`config.mk`:
```
export PLATFORM = ihp-sg13g2
export DESIGN_NAME = hazard_stall_ctrl
export DESIGN_NICKNAME = d
export VERILOG_FILES = /design/src/rtl/hazard_stall_ctrl.sv
export SDC_FILE = /design/constraint.sdc
export NUM_CORES = 1
export LEC_CHECK = 0
export BUFFER_PORTS_ARGS = -buffer_cell sg13g2_buf_2
export CORE_ASPECT_RATIO = 0.5
export CORE_MARGIN = 17
export CORE_UTILIZATION = 25
export CTS_CLUSTER_DIAMETER = 200
export CTS_CLUSTER_SIZE = 7
export DETAILED_ROUTE_END_ITERATION = 10
export GPL_TIMING_DRIVEN = 0
export PLACE_DENSITY = 0.54
export REMOVE_ABC_BUFFERS = 1
export SYNTH_ARGS = -nofsm -noshare
export SYNTH_HDL_FRONTEND = slang
export SYNTH_SLANG_ARGS = --single-unit
export TNS_END_PERCENT = 100
```
`constraint.sdc`:
```
create_clock -name clk_i -period 5.3 [get_ports clk_i]
set_input_delay 0.265 -clock clk_i [delete_from_list [all_inputs] [get_ports clk_i]]
set_output_delay 0.265 -clock clk_i [all_outputs]
set_load 0.05 [all_outputs]
```
`src/rtl/hazard_stall_ctrl.sv`:
```
`default_nettype none
// ============================================================================
//  Module      : hazard_stall_ctrl
//  Description : Pipeline hazard controller for the 5-stage RISC-V core.
//                Inserts load-use bubbles, issues ID-stage branch flushes
//                (deferring them across data-cache freezes), and freezes the
//                whole pipeline while the data cache services a miss.
//                Includes saturating performance counters and a sticky
//                miss-timeout error flag.
//  Revision    : 1.0 - initial release
// ============================================================================
module hazard_stall_ctrl #(
    parameter int CNT_W   = 32,
    parameter int TIMEOUT = 1024
) (
    input  logic             clk_i,
    input  logic             rst_i,
    input  logic [4:0]       IFID_RS1_i,
    input  logic [4:0]       IFID_RS2_i,
    input  logic             IDEX_MemRead_i,
    input  logic [4:0]       IDEX_RD_i,
    input  logic             Branch_taken_i,
    input  logic             mem_stall_i,
    output logic             PCWrite_o,
    output logic             IFID_Write_o,
    output logic             IFID_Flush_o,
    output logic             IDEX_Bubble_o,
    output logic             Pipe_Stall_o,
    output logic [1:0]       state_o,
    output logic [CNT_W-1:0] miss_cyc_o,
    output logic [CNT_W-1:0] loaduse_cnt_o,
    output logic [CNT_W-1:0] flush_cnt_o,
    output logic             err_o
);

    // Timeout counter must be able to hold the value TIMEOUT itself.
    localparam int TO_W = $clog2(TIMEOUT + 1);
    localparam logic [TO_W-1:0]  TO_LIMIT = TO_W'(TIMEOUT);
    localparam logic [CNT_W-1:0] CNT_MAX  = {CNT_W{1'b1}};

    typedef enum logic [1:0] {
        ST_RUN    = 2'd0,
        ST_MISS   = 2'd1,
        ST_RESUME = 2'd2
    } state_t;

    state_t            r_state;
    state_t            w_state_nxt;
    logic              r_pend_flush;
    logic [TO_W-1:0]   r_to_cnt;
    logic [TO_W-1:0]   w_to_inc;
    logic              r_err;
    logic [CNT_W-1:0]  r_miss_cyc;
    logic [CNT_W-1:0]  r_loaduse_cnt;
    logic [CNT_W-1:0]  r_flush_cnt;

    logic              w_lu;
    logic              w_frz;
    logic              w_in_miss;

    // Hazard detection: load in EX whose nonzero rd feeds an ID source.
    assign w_lu = IDEX_MemRead_i && (IDEX_RD_i != 5'd0) &&
                  ((IDEX_RD_i == IFID_RS1_i) || (IDEX_RD_i == IFID_RS2_i));

    // The first MISS cycle holds the freeze even if the cache already
    // dropped its stall, giving a minimum freeze of two cycles.
    assign w_in_miss = (r_state == ST_MISS);
    assign w_frz     = mem_stall_i || w_in_miss;

    // Saturating increment of the consecutive-MISS counter.
    assign w_to_inc = (r_to_cnt == TO_LIMIT) ? r_to_cnt : r_to_cnt + 1'b1;

    // Next-state logic: RESUME lasts one cycle, a new miss re-enters MISS.
    always_comb begin
        w_state_nxt = r_state;
        case (r_state)
            ST_RUN:    w_state_nxt = mem_stall_i ? ST_MISS : ST_RUN;
            ST_MISS:   w_state_nxt = mem_stall_i ? ST_MISS : ST_RESUME;
            ST_RESUME: w_state_nxt = mem_stall_i ? ST_MISS : ST_RUN;
            default:   w_state_nxt = ST_RUN;
        endcase
    end

    // Control outputs: reset forces RUN values, freeze beats load-use,
    // load-use beats flush (ID is held so the branch re-resolves later).
    always_comb begin
        PCWrite_o     = 1'b1;
        IFID_Write_o  = 1'b1;
        IFID_Flush_o  = 1'b0;
        IDEX_Bubble_o = 1'b0;
        Pipe_Stall_o  = 1'b0;
        if (rst_i) begin
            PCWrite_o    = 1'b1;
            IFID_Write_o = 1'b1;
        end else if (w_frz) begin
            PCWrite_o    = 1'b0;
            IFID_Write_o = 1'b0;
            Pipe_Stall_o = 1'b1;
        end else if (w_lu) begin
            PCWrite_o     = 1'b0;
            IFID_Write_o  = 1'b0;
            IDEX_Bubble_o = 1'b1;
        end else begin
            IFID_Flush_o = Branch_taken_i || r_pend_flush;
        end
    end

    // State register.
    always_ff @(posedge clk_i or posedge rst_i) begin
        if (rst_i) begin
            r_state <= ST_RUN;
        end else begin
            r_state <= w_state_nxt;
        end
    end

    // Deferred flush: a branch taken while frozen is remembered until a
    // flush is actually issued.
    always_ff @(posedge clk_i or posedge rst_i) begin
        if (rst_i) begin
            r_pend_flush <= 1'b0;
        end else if (w_frz && Branch_taken_i) begin
            r_pend_flush <= 1'b1;
        end else if (IFID_Flush_o) begin
            r_pend_flush <= 1'b0;
        end
    end

    // Miss timeout: count consecutive MISS cycles, latch err when the
    // count reaches the limit; err stays set until reset.
    always_ff @(posedge clk_i or posedge rst_i) begin
        if (rst_i) begin
            r_to_cnt <= '0;
            r_err    <= 1'b0;
        end else if (w_in_miss) begin
            r_to_cnt <= (w_state_nxt == ST_MISS) ? w_to_inc : '0;
            if (w_to_inc == TO_LIMIT) begin
                r_err <= 1'b1;
            end
        end else begin
            r_to_cnt <= '0;
        end
    end

    // Saturating performance counters.
    always_ff @(posedge clk_i or posedge rst_i) begin
        if (rst_i) begin
            r_miss_cyc    <= '0;
            r_loaduse_cnt <= '0;
            r_flush_cnt   <= '0;
        end else begin
            if (w_in_miss && (r_miss_cyc != CNT_MAX)) begin
                r_miss_cyc <= r_miss_cyc + 1'b1;
            end
            if (IDEX_Bubble_o && (r_loaduse_cnt != CNT_MAX)) begin
                r_loaduse_cnt <= r_loaduse_cnt + 1'b1;
            end
            if (IFID_Flush_o && (r_flush_cnt != CNT_MAX)) begin
                r_flush_cnt <= r_flush_cnt + 1'b1;
            end
        end
    end

    assign state_o       = r_state;
    assign miss_cyc_o    = r_miss_cyc;
    assign loaduse_cnt_o = r_loaduse_cnt;
    assign flush_cnt_o   = r_flush_cnt;
    assign err_o         = r_err;

endmodule
`default_nettype wire

```
Word-level counts from Yosys, hierarchy flattened
Index checks and enable logic that the tools add are counted.

storage, ports and cells
  input bits = 20
  bits in registers = 111
  output and inout port bits = 104
  logic and storage cells = 54

operators by class
  muxes and demuxes = 19
  reductions and logical operators = 14
  $add $sub $neg = 4
  equality and inequality tests = 10

operator list
  kind                     count
  $add A32 B1 Y32 const B  3
  $ne A32 B32 Y1 const B   3
  $mux W11                 3
  $eq A11 B11 Y1 const B   2
  $mux W1                  14
  $add A11 B1 Y11 const B  1
  $eq A5 B5 Y1             2
  $logic_and A1 B1 Y1      6
  $reduce_bool A5 Y1       1
  $eq A2 B1 Y1 const B     2
  $pmux W2 S2              1
  $logic_or A1 B1 Y1       3
  $eq A2 B2 Y1 const B     1
  $logic_not A2 Y1         1
  $mux W2                  1
  $reduce_and A2 Y1        1
  $reduce_bool A2 Y1       1
  $reduce_or A2 Y1         1

Depth between registers and ports, before layout
Gate-level depths: netlist of run 1.

  word-level depth = 8
  depth in mapped cells = 9
  gate-level depth less buffers = 6

Worst setup path before layout of run 1
No wires, ideal clock.

  kind = input-to-reg
  start point = in rst_i
  end point = reg r_pend_flush
  cell stages on the path = 2
  arrival = 2130 ps
  setup time = 204 ps
  data required time = 5096 ps
  path slack = 2965 ps
  buffers on the path = 0
  path through = inv_1 -> a22oi_1

between the ends
  longest elaborated chain between the ends = 2

ends and longest elaborated chain
  item                                 line  text
  from (decl)                          17    input logic rst_i,
  $mux W1                              92    if (rst_i) begin
  $reduce_bool A2 Y1 (no source line)  n/a
  to (signal assigned)                 121   r_pend_flush <= 1'b0;
  to (signal assigned)                 123   r_pend_flush <= 1'b1;
  to (signal assigned)                 125   r_pend_flush <= 1'b0;
  to (decl)                            49    logic r_pend_flush;

Every way passes these cells.
A chain may end at the register's enable or synchronous reset.

Worst setup path in the final report of run 1
  start point = reg r_state[1] (netlist: state_o[1])
  end point = out IFID_Flush_o

between the ends
  longest elaborated chain between the ends = 4

ends and longest elaborated chain
  item                    line  text
  from (decl)             47    state_t r_state;
  from (signal assigned)  113   r_state <= w_state_nxt;
  $eq A2 B1 Y1            67    assign w_in_miss = (r_state == ST_MISS);
  $logic_or A1 B1 Y1      68    assign w_frz = mem_stall_i || w_in_miss;
  $mux W1                 95    end else if (w_frz) begin
  $mux W1                 92
  to (decl)               26    output logic IFID_Flush_o,

Every way passes these cells.

==> results.sh, run 1 <==
export IMPL_metal2_length_um=12550
export IMPL_antenna_left=0
export IMPL_cts_buffers=17
export IMPL_fin_skew_ns=0.004636
export IMPL_antenna_found_initial=0
export IMPL_power_density_mw_per_mm2=177.1
export IMPL_drv_slew=0
export IMPL_num_vias=4174
export IMPL_design_area_mm2=0.01182
export IMPL_first_pass_iters=4
export IMPL_placed_cell_area_mm2=0.01104
export IMPL_root_buffer="buf_16"
export IMPL_regToRegStartpoint="state_o[1]"
export IMPL_max_slew_margin_pct=82.92
export IMPL_start_kind="flop"
export IMPL_cts_buffer_depth=2
export IMPL_p_leak_nw=1710
export IMPL_r2r_slack_ns=3.42
export IMPL_wl_metal4_um=120
export IMPL_period_share_pct=39.24
export IMPL_drv_fanout=1
export IMPL_max_cap_violations=0
export IMPL_drc=0
export IMPL_synth_top_cell_by_area="dfrbpq_1"
export IMPL_ios=124
export IMPL_rsz0062_at_grt="no"
export IMPL_cts_resized_gates=0
export IMPL_min_from="mem_stall_i"
export IMPL_area_delta_synth_final_pct=19.96
export IMPL_fin_setup_tns_ns=0
export IMPL_wire_per_inst_um=27.96
export IMPL_tapCellCount=0
export IMPL_pwr_share_comb_pct=8.7
export IMPL_yosysMostFrequentCell="dfrbpq_1"
export IMPL_reg2reg_depth=9
export IMPL_wl_metal3_um=6598
export IMPL_metal2_usage_pct=13.13
export IMPL_status="finished, violations left"
export IMPL_switching_share_pct=18.82
export IMPL_die_h_um=174.4
export IMPL_antenna_cells=0
export IMPL_gr_usage_metal3_pct=6.141
export IMPL_tightest_slew_ns=0.4282
export IMPL_grt_pass1_vias=4274
export IMPL_grt_ovfl_total=0
export IMPL_drive_gt1_share_pct=21.19
export IMPL_mappedNetlistArea_mm2=0.009854
export IMPL_dieWidth_um=314.8
export IMPL_setup_violations=0
export IMPL_synth_seq_cells=111
export IMPL_finalCriticalPeriod_ns=2.079
export IMPL_hold_violations=0
export IMPL_synth_top_area_share_pct=55.18
export IMPL_violations="max-fanout violations"
export IMPL_vdd_drop_max_uv=1432
export IMPL_hold_path_end="state_o[1]"
export IMPL_power_clock_fraction_pct=33.4
export IMPL_clk_latency_ns=0.21
export IMPL_endpoint_kind="primary output"
export IMPL_avgViaCountPerCell=6.058
export IMPL_routed_wl_um=19260
export IMPL_cts_sinks=111
export IMPL_h_tree_depth=4
export IMPL_power_mw=2.093
export IMPL_synth_commonest_cells="dfrbpq_1, xnor2_1, xor2_1"
export IMPL_worstSetupPathType="flop to primary output"
export IMPL_cp_data_arrival_time_ns=1.81
export IMPL_ys_top_cells_by_area="dfrbpq_1, xnor2_1, xor2_1"
export IMPL_drtIter0Drc=226
export IMPL_fp_row_count=36
export IMPL_cts_tree="built"
export IMPL_path_clk_slew_ns=0.03
export IMPL_internal_power_mw=1.698
export IMPL_syn_area_per_cell_um2=18.35
export IMPL_synth_main_ff_cell="dfrbpq_1"
export IMPL_fp_coreArea_mm2=0.03815
export IMPL_post_synth_num_cell_types=29
export IMPL_max_freq_mhz=480.9
export IMPL_seq_power_share_pct=57.9
export IMPL_required_ns=5.04
export IMPL_hold_path_depth=2
export IMPL_hold_path_class="primary input to flop"
export IMPL_dpl_hpwl_um=15370
export IMPL_gp_congestion=0.4355
export IMPL_grt_pass1_wl_um=30070
export IMPL_switching_power_uw=393.9
export IMPL_cts_hold_buf=0
export IMPL_die_area_mm2=0.05489
export IMPL_synthCells=537
export IMPL_ys_seq_area_share_pct=55.18
export IMPL_fillers=2485
export IMPL_busiest_layer="Metal2"
export IMPL_start_util_pct=25.83
export IMPL_grt_max_degree=17
export IMPL_cts_setup_buffers=0
export IMPL_track_usage_pct=4.635
export IMPL_crit_fanout=8
export IMPL_reg2reg_to="flush_cnt_o[5]"
export IMPL_layout_nets=710
export IMPL_port_buffers=123
export IMPL_use_metal4_pct=0
export IMPL_yosysWarnings=1
## stage by stage
stage	cells	setup WS (ns)	utilization (%)	hold slack [ns]
2_1_floorplan	519	2.912	-	0.2612
3_3_place_gp	642	1.999	28.40	0.2715
3_5_place_dp	671	3.390	28.95	0.2826
4_1_cts	689	3.176	30.99	0.1941
5_1_grt	689	3.045	30.99	0.1893
6_report	689	3.221	30.99	0.2102
## power by group through the flow
stage	Clock, mW	Combinational, mW	Sequential [mW]
finish	0.699	0.183	1.21
global route	0.739	0.195	1.22
CTS	0.712	0.186	1.21
detailed placement	0	0.185	1.22
global placement	0	0.179	1.23
floorplan	0	0.0552	1.29
## logic make-up (layout without fill, tap and decap cells)
logic type	count (synthesis)	in the layout	share of synthesized area, %
mux	3	3	0.5524
buf+inv	50	202	3.149
compound gates	25	25	2.393
flops	111	111	55.18
xor+xnor	100	100	14.73
simple gates	248	248	23.99
## routing by layer
| layer | vias to the layer above | share of wire, % |
|---|---|---|
| Metal1 | 2237 | - |
| Metal2 | 1899 | 65 |
| Metal3 | 38 | 34 |
| Metal4 | 0 | 0.62 |
| Metal5 | - | 0 |
## worst max-delay path, cell delays in order, from the launching register on
cell and delay, ns:
dfrbpq_1 0.20, nand2b_1 0.11, buf_1 0.21, nand2_1 0.20, nor2b_1 0.20, o21ai_1 0.10
buf_1 0.18, buf_1 0.18, inv_1 0.06, buf_2 0.15
## state kept, by name (all words and copies together), names as in the netlist
name           count
loaduse_cnt_o     32
flush_cnt_o       32
miss_cyc_o        32
r_to_cnt          11
r_pend_flush       1
state_o            2
err_o              1
## layout by cell type (no fill, tap or decap)
cell type and count:
a21oi_1 13, a221oi_1 1, a22oi_1 2, and2_1 10, and3_1 8, and4_1 12, buf_1 29, buf_16 17
buf_2 123, dfrbpq_1 111, inv_1 33, mux2_1 3, nand2_1 39, nand2b_1 6, nand3_1 30, nand4_1 29
nor2_1 38, nor2_2 2, nor2b_1 3, nor3_1 31, nor3_2 1, nor4_1 19, nor4_2 2, o21ai_1 9
or2_1 10, or2_2 1, or3_1 2, or4_1 5, xnor2_1 53, xor2_1 47
## area by class of cell
class	instances	area, um2	share of cell area (%)
sequential	111	5438	46.00
clock inverter	1	5.443	0.04605
timing repair buffer	152	1326	11.22
multi-input combinational	376	4106	34.74
inverter	32	174.2	1.474
clock buffer	17	771.1	6.523
## worst max path at each step
| stage | start | endpoint | depth (start not counted) |
|---|---|---|---|
| 3_3_place_gp | rst_i | loaduse_cnt_o[20] | 2 |
| 5_1_grt | state_o[1] | IFID_Flush_o | 9 |
| 2_1_floorplan | rst_i | err_o | 1 |
| 4_1_cts | state_o[1] | IFID_Flush_o | 9 |
| 6_report | state_o[1] | IFID_Flush_o | 9 |
| 3_5_place_dp | mem_stall_i | flush_cnt_o[5] | 9 |
(Power assumes the default switching activity.)
==> run 2, diff against run 1 <==
--- a/config.mk
+++ b/config.mk
@@ -5,6 +5,7 @@
 export SDC_FILE = /design/constraint.sdc
 export NUM_CORES = 1
 export LEC_CHECK = 0
+export ABC_AREA = 1
 export BUFFER_PORTS_ARGS = -buffer_cell sg13g2_buf_2
 export CORE_ASPECT_RATIO = 0.5
 export CORE_MARGIN = 17
@@ -13,7 +14,7 @@
 export CTS_CLUSTER_SIZE = 7
 export DETAILED_ROUTE_END_ITERATION = 10
 export GPL_TIMING_DRIVEN = 0
-export PLACE_DENSITY = 0.54
+export PLACE_DENSITY = 0.53
 export REMOVE_ABC_BUFFERS = 1
 export SYNTH_ARGS = -nofsm -noshare
 export SYNTH_HDL_FRONTEND = slang
==> constraint.sdc (replaced) <==
create_clock -name clk_i -period 2.1 [get_ports clk_i]
set_input_delay 0.105 -clock clk_i [delete_from_list [all_inputs] [get_ports clk_i]]
set_output_delay 0.105 -clock clk_i [all_outputs]
set_load 0.05 [all_outputs]
==> run 2 against run 1 <==
  * The run ends with max-fanout violations, negative setup slack unresolved
  * Design area rose by 32%
  * Worst setup slack lost 3.9 ns
  * Sequential power rose to 2.5 times the previous value
  * Worst hold slack lost 0.17 ns
  * First-iteration DRC count rose by 49%
  * Critical endpoint is now flush_cnt_o[30]
==> results.sh, run 2 <==
export IMPL_synthCells=691
export IMPL_port_buffers=123
export IMPL_cpMostUsedCell="nand2_2"
export IMPL_synth_main_ff_cell="dfrbpq_1"
export IMPL_area_delta_synth_final_pct=41.94
export IMPL_tapCellCount=0
export IMPL_antenna_found_initial=0
export IMPL_switching_power_mw=1.041
export IMPL_wl_metal3_um=8294
export IMPL_ios=124
export IMPL_p_leak_nw=1787
export IMPL_num_vias=5812
export IMPL_rsz0062_at_grt="yes"
export IMPL_grt_ovfl_total=0
export IMPL_tightest_slew_ns=0.2721
export IMPL_cp_slowest_stage_delay_ns=0.19
export IMPL_track_usage_pct=5.634
export IMPL_pwr_share_comb_pct=11.3
export IMPL_start_kind="flop"
export IMPL_antenna_cells=0
export IMPL_power_density_mw_per_mm2=348.4
export IMPL_path_clk_slew_ns=0.03
export IMPL_post_synth_num_cell_types=29
export IMPL_dieWidth_um=330.5
export IMPL_drive_gt1_share_pct=31.77
export IMPL_setup_slack_ns=-0.7274
export IMPL_max_freq_mhz=353.7
export IMPL_switching_share_pct=19.15
export IMPL_pre_cts_ws_ns=-2.043
export IMPL_drv_slew=0
export IMPL_r2r_slack_ns=-0.73
export IMPL_die_area_mm2=0.06023
export IMPL_regToRegStartpoint="flush_cnt_o[1]"
export IMPL_synth_top_area_share_pct=49.49
export IMPL_ys_top_cells_by_area="dfrbpq_1, nand2_1, xnor2_1"
export IMPL_endpoint_kind="flop"
export IMPL_syn_area_per_cell_um2=15.90
export IMPL_wire_per_inst_um=24.41
export IMPL_cts_buffers=17
export IMPL_highest_layer="Metal4"
export IMPL_layout_commonest_cell="buf_1"
export IMPL_setup_violations=96
export IMPL_mappedNetlistArea_mm2=0.01099
export IMPL_whs_ns=0.03867
export IMPL_wl_metal4_um=1153
export IMPL_gp_congestion=0.4355
export IMPL_fp_coreArea_mm2=0.04254
export IMPL_fp_row_count=38
export IMPL_synth_commonest_cells="nand2_1, dfrbpq_1, o21ai_1"
export IMPL_dpl_hpwl_um=17210
export IMPL_worstSetupPathType="flop to flop"
export IMPL_metal2_length_um=16600
export IMPL_ys_seq_area_share_pct=49.49
export IMPL_root_buffer="buf_16"
export IMPL_yosysMostFrequentCell="nand2_1"
export IMPL_slowest_stage="dfrbpq_2"
export IMPL_max_cap_violations=0
export IMPL_cts_hold_buf=0
export IMPL_grt_pass1_wl_um=39820
export IMPL_power_mw=5.434
export IMPL_hold_violations=0
export IMPL_layout_nets=1088
export IMPL_vdd_drop_max_uv=11230
export IMPL_max_slew_margin_pct=89.15
export IMPL_h_tree_depth=4
export IMPL_first_pass_iters=4
export IMPL_grt_pass1_vias=5738
export IMPL_status="finished, violations left"
export IMPL_min_from="mem_stall_i"
export IMPL_violations="max-fanout violations, negative setup slack"
export IMPL_internal_power_mw=4.391
export IMPL_period_share_pct=134.6
export IMPL_reg2reg_to="flush_cnt_o[30]"
export IMPL_hold_path_end="state_o[1]"
export IMPL_antenna_left=0
export IMPL_grt_max_degree=17
export IMPL_reg2reg_depth=28
export IMPL_cts_sinks=111
export IMPL_cts_buffer_depth=2
export IMPL_avgViaCountPerCell=5.447
export IMPL_routed_wl_um=26040
export IMPL_synth_seq_cells=111
export IMPL_cts_tree="built"
export IMPL_yosysWarnings=1
export IMPL_hold_path_class="primary input to flop"
export IMPL_cp_data_arrival_time_ns=2.93
export IMPL_power_clock_fraction_pct=32.9
export IMPL_drtIter0Drc=336
export IMPL_final_cell_mix="buf_1, buf_2, nand2_2, dfrbpq_1, o21ai_1"
export IMPL_finalCriticalPeriod_ns=2.827
export IMPL_required_ns=2.20
export IMPL_drv_fanout=1
export IMPL_synth_top_cell_by_area="dfrbpq_1"
export IMPL_clk_latency_ns=0.22
export IMPL_fin_skew_ns=0.003792
export IMPL_crit_fanout=8
export IMPL_start_util_pct=25.83
export IMPL_hold_path_depth=2
export IMPL_die_h_um=182.2
export IMPL_seq_power_share_pct=55.9
export IMPL_final_core_util_pct=36.66
export IMPL_drc=0
## run 2: changes by cell type after synthesis, sizes merged, moves of 12 or more
cell,previous run,this run
nand2,39,165
nor3,32,20
nand3,30,47
nor4,21,3
inv,32,59
and4,12,0
xor2,47,25
nand4,29,11
nor2b,3,21
o21ai,9,65
## run 2: how the worst max path moves through the flow
stage | startpoint | to | slack, ns | cells after the start
global route | flush_cnt_o[1] | flush_cnt_o[30] | -0.99 | 28
global placement | flush_cnt_o[0] | flush_cnt_o[8] | -3.25 | 20
floorplan | flush_cnt_o[0] | flush_cnt_o[0] | -1.80 | 20
CTS | flush_cnt_o[0] | flush_cnt_o[7] | -0.76 | 42
detailed placement | flush_cnt_o[0] | flush_cnt_o[10] | -2.04 | 25
finish | flush_cnt_o[1] | flush_cnt_o[30] | -0.73 | 28
## run 2: final cells by class
class,count,area (um2)
clock buffer,17,771.1
clock inverter,1,5.443
fill,2686,26940
inverter,59,333.9
multi-input combinational,496,5147
sequential,111,5452
timing repair buffer,383,3886
## run 2: cells by family after synthesis
logic type      synth area share (%)
compound gates                 6.721
xor+xnor                       10.96
buf+inv                        7.431
flops                          49.49
simple gates                   25.40
## run 2: worst max-delay path: cells and delay by family (launching register included)
family / cells / cell delay (ns)
simple gates: 20 / 1.68
flops: 1 / 0.19
buf+inv: 8 / 0.83
## run 2: metrics by stage
stage	std cells	cell area [um2]	setup TNS, ns
after floorplan	666	10490	-139.71
after global placement	789	11610	-337.06
after detailed placement	844	12010	-148.15
after CTS	1073	14770	-51.16
after global routing	1067	15600	-68.99
final	1067	15600	-46.11
## run 2: power by group through the flow
stage          sequential, mW  clock, mW  combinational [mW]
2_1_floorplan            3.20          0               0.171
3_3_place_gp             3.07          0               0.441
3_5_place_dp             3.05          0               0.466
4_1_cts                  3.04       1.82               0.530
5_1_grt                  3.04       1.88               0.657
6_report                 3.04       1.79               0.613
## run 2: metal layers
metal   vias up  track usage, %
Metal1     3073               -
Metal2     2607           16.51
Metal3      132           6.675
Metal4        0          0.4233
Metal5        -               0
## run 2: repair_timing
item	4_1_cts	5_1_grt
pin swaps	37	48
resized for setup	102	139
setup buffers	217	47
setup endpoints to repair	96	97
==> run 3, diff against run 2 <==
--- a/config.mk
+++ b/config.mk
@@ -8,7 +8,7 @@
 export ABC_AREA = 1
 export BUFFER_PORTS_ARGS = -buffer_cell sg13g2_buf_2
 export CORE_ASPECT_RATIO = 0.5
-export CORE_MARGIN = 17
+export CORE_MARGIN = 20
 export CORE_UTILIZATION = 25
 export CTS_CLUSTER_DIAMETER = 200
 export CTS_CLUSTER_SIZE = 7
@@ -19,4 +19,4 @@
 export SYNTH_ARGS = -nofsm -noshare
 export SYNTH_HDL_FRONTEND = slang
 export SYNTH_SLANG_ARGS = --single-unit
-export TNS_END_PERCENT = 100
+export TNS_END_PERCENT = 10
==> constraint.sdc (replaced) <==
create_clock -name clk_i -period 2.75 [get_ports clk_i]
set_input_delay 0.1375 -clock clk_i [delete_from_list [all_inputs] [get_ports clk_i]]
set_output_delay 0.1375 -clock clk_i [all_outputs]
set_load 0.05 [all_outputs]
==> run 3 against run 2 <==
  * The run still ends with max-fanout violations, negative setup slack unresolved
  * Clock-buffer cell count stayed put
  * Via count hardly changed
  * Routed wire length is 0.45% lower
  * Die area is 5.2% higher
  * Critical path depth is 7 higher
  * First-iteration DRC count is 2.4% higher
  * Non-clock buffer count is 11 higher
  * Worst hold slack better by 0.034 ns
==> results.sh, run 3 (synthesis gave the netlist of run 2 again) <==
export IMPL_r2r_slack_ns=-0.06
export IMPL_highest_layer="Metal4"
export IMPL_cp_slowest_stage_delay_ns=0.19
export IMPL_hold_violations=0
export IMPL_worstSetupPathType="flop to flop"
export IMPL_wl_metal4_um=854
export IMPL_fillers=2689
export IMPL_drc=0
export IMPL_hold_path_class="primary input to flop"
export IMPL_grt_ovfl_total=0
export IMPL_fp_row_count=38
export IMPL_dpl_hpwl_um=17280
export IMPL_path_buf_inv=32
export IMPL_routed_wl_um=25930
export IMPL_finalCriticalPeriod_ns=2.805
export IMPL_wire_per_inst_um=24.05
export IMPL_stdcell_count=1078
export IMPL_antenna_cells=0
export IMPL_area_delta_synth_final_pct=35.22
export IMPL_hold_path_depth=2
export IMPL_max_slew_margin_pct=88.50
export IMPL_die_area_mm2=0.06334
export IMPL_drive_gt1_share_pct=22.54
export IMPL_metal2_length_um=16240
export IMPL_port_buffers=123
export IMPL_path_clk_slew_ns=0.03
export IMPL_drv_fanout=1
export IMPL_root_buffer="buf_16"
export IMPL_rsz0062_at_grt="yes"
export IMPL_drv_slew=0
export IMPL_period_share_pct=102.0
export IMPL_max_freq_mhz=356.5
export IMPL_reg2reg_to="miss_cyc_o[2]"
export IMPL_first_pass_iters=4
export IMPL_cts_sinks=111
export IMPL_grt_pass1_wl_um=37570
export IMPL_num_vias=5817
export IMPL_cts_tree="built"
export IMPL_regToRegStartpoint="miss_cyc_o[0]"
export IMPL_avgViaCountPerCell=5.396
export IMPL_p_leak_nw=1824
export IMPL_setup_slack_ns=-0.05522
export IMPL_layout_nets=1099
export IMPL_grt_max_degree=17
export IMPL_hold_path_end="state_o[1]"
export IMPL_start_util_pct=25.83
export IMPL_power_density_mw_per_mm2=288.6
export IMPL_wl_metal3_um=8836
export IMPL_start_kind="flop"
export IMPL_cts_buffer_depth=2
export IMPL_tightest_slew_ns=0.2884
export IMPL_max_cap_violations=0
export IMPL_endpoint_kind="flop"
export IMPL_vdd_drop_max_uv=12660
export IMPL_track_usage_pct=5.050
export IMPL_gp_congestion=0.4640
export IMPL_dp_cells=845
export IMPL_startpoint="miss_cyc_o[0]"
export IMPL_dieWidth_um=336.5
export IMPL_placed_cell_area_mm2=0.01202
export IMPL_clk_latency_ns=0.22
export IMPL_antenna_found_initial=0
export IMPL_cp_top_family="buffers and inverters"
export IMPL_h_tree_depth=4
export IMPL_grt_pass1_vias=5475
export IMPL_violations="max-fanout violations, negative setup slack"
export IMPL_cp_data_arrival_time_ns=2.88
export IMPL_final_cell_mix="buf_1, buf_2, nand2_1, dfrbpq_1, o21ai_1"
export IMPL_required_ns=2.82
export IMPL_reg2reg_depth=35
export IMPL_status="finished, violations left"
export IMPL_fp_coreArea_mm2=0.04254
export IMPL_layout_commonest_cell="buf_1"
export IMPL_die_h_um=188.2
export IMPL_crit_fanout=2
export IMPL_ios=124
export IMPL_tapCellCount=0
export IMPL_cts_buffers=17
export IMPL_slowest_stage="dfrbpq_2"
export IMPL_cpMostUsedCell="buf_1"
export IMPL_fin_skew_ns=0.003534
export IMPL_cts_hold_buf=0
export IMPL_design_area_mm2=0.01486
export IMPL_antenna_left=0
export IMPL_setup_violations=1
export IMPL_drtIter0Drc=344
export IMPL_min_from="mem_stall_i"
-- run 3: cell types whose count changed in the layout (fill, tap and decap cells not counted) --
cell     delta
nand2_1    +79
nand2_2    -79
buf_1      +26
buf_16     -13
buf_4       +5
buf_8       -4
buf_2       -3
nor2b_1     +2
nor2b_2     -2
inv_1       +1
inv_2       -1
nor3_1      -1
nor3_2      +1
-- run 3: metrics by stage --
stage | util, % | hold slack [ns] | TNS (ns) | setup slack, ns | total power, mW
4_1_cts | 32.73 | 0.04883 | 0 | 0.001108 | 4.084
6_report | 34.93 | 0.07295 | -0.05522 | -0.05522 | 4.288
3_3_place_gp | 27.29 | 0.2710 | -204.33 | -2.594 | 2.682
5_1_grt | 34.93 | 0.05456 | -4.428 | -0.2381 | 4.418
3_5_place_dp | 28.25 | 0.2810 | -77.28 | -1.183 | 2.689
2_1_floorplan | - | 0.1934 | -62.57 | -1.151 | 2.571
-- run 3: how the worst max path moves through the flow --
stage | endpoint | slack [ns] | cells after the start
after floorplan | flush_cnt_o[0] | -1.15 | 20
after global placement | flush_cnt_o[29] | -2.59 | 20
after detailed placement | flush_cnt_o[15] | -1.18 | 25
after CTS | loaduse_cnt_o[13] | 0.001 | 33
after global routing | miss_cyc_o[2] | -0.24 | 35
final | miss_cyc_o[2] | -0.06 | 35
-- run 3: power breakdown --
group          internal (mW)  switching [mW]  total [mW]
combinational          0.260           0.348       0.608
sequential              2.28          0.0383        2.31
clock                  0.893           0.472        1.37
-- run 3: layer usage --
layer	GRT usage (%)	vias up
Metal4	0.2611	0
Metal3	6.596	136
Metal5	0	-
Metal2	14.16	2595
Metal1	-	3086
-- run 3: cell type report --
class                      instances  area [um2]  area share [%]
clock buffer                      17       771.1           5.190
clock inverter                     1       5.443         0.03663
inverter                          59       332.0           2.235
multi-input combinational        496        4861           32.71
sequential                       111        5452           36.70
timing repair buffer             394        3436           23.13
-- run 3: what timing repair did --
action                     4_1_cts  5_1_grt
setup endpoints to repair       96       95
setup buffers                  131      122
cloned                           0        0
resized for setup               56       55
pin swaps                       24       40
hold endpoints to repair         0        0
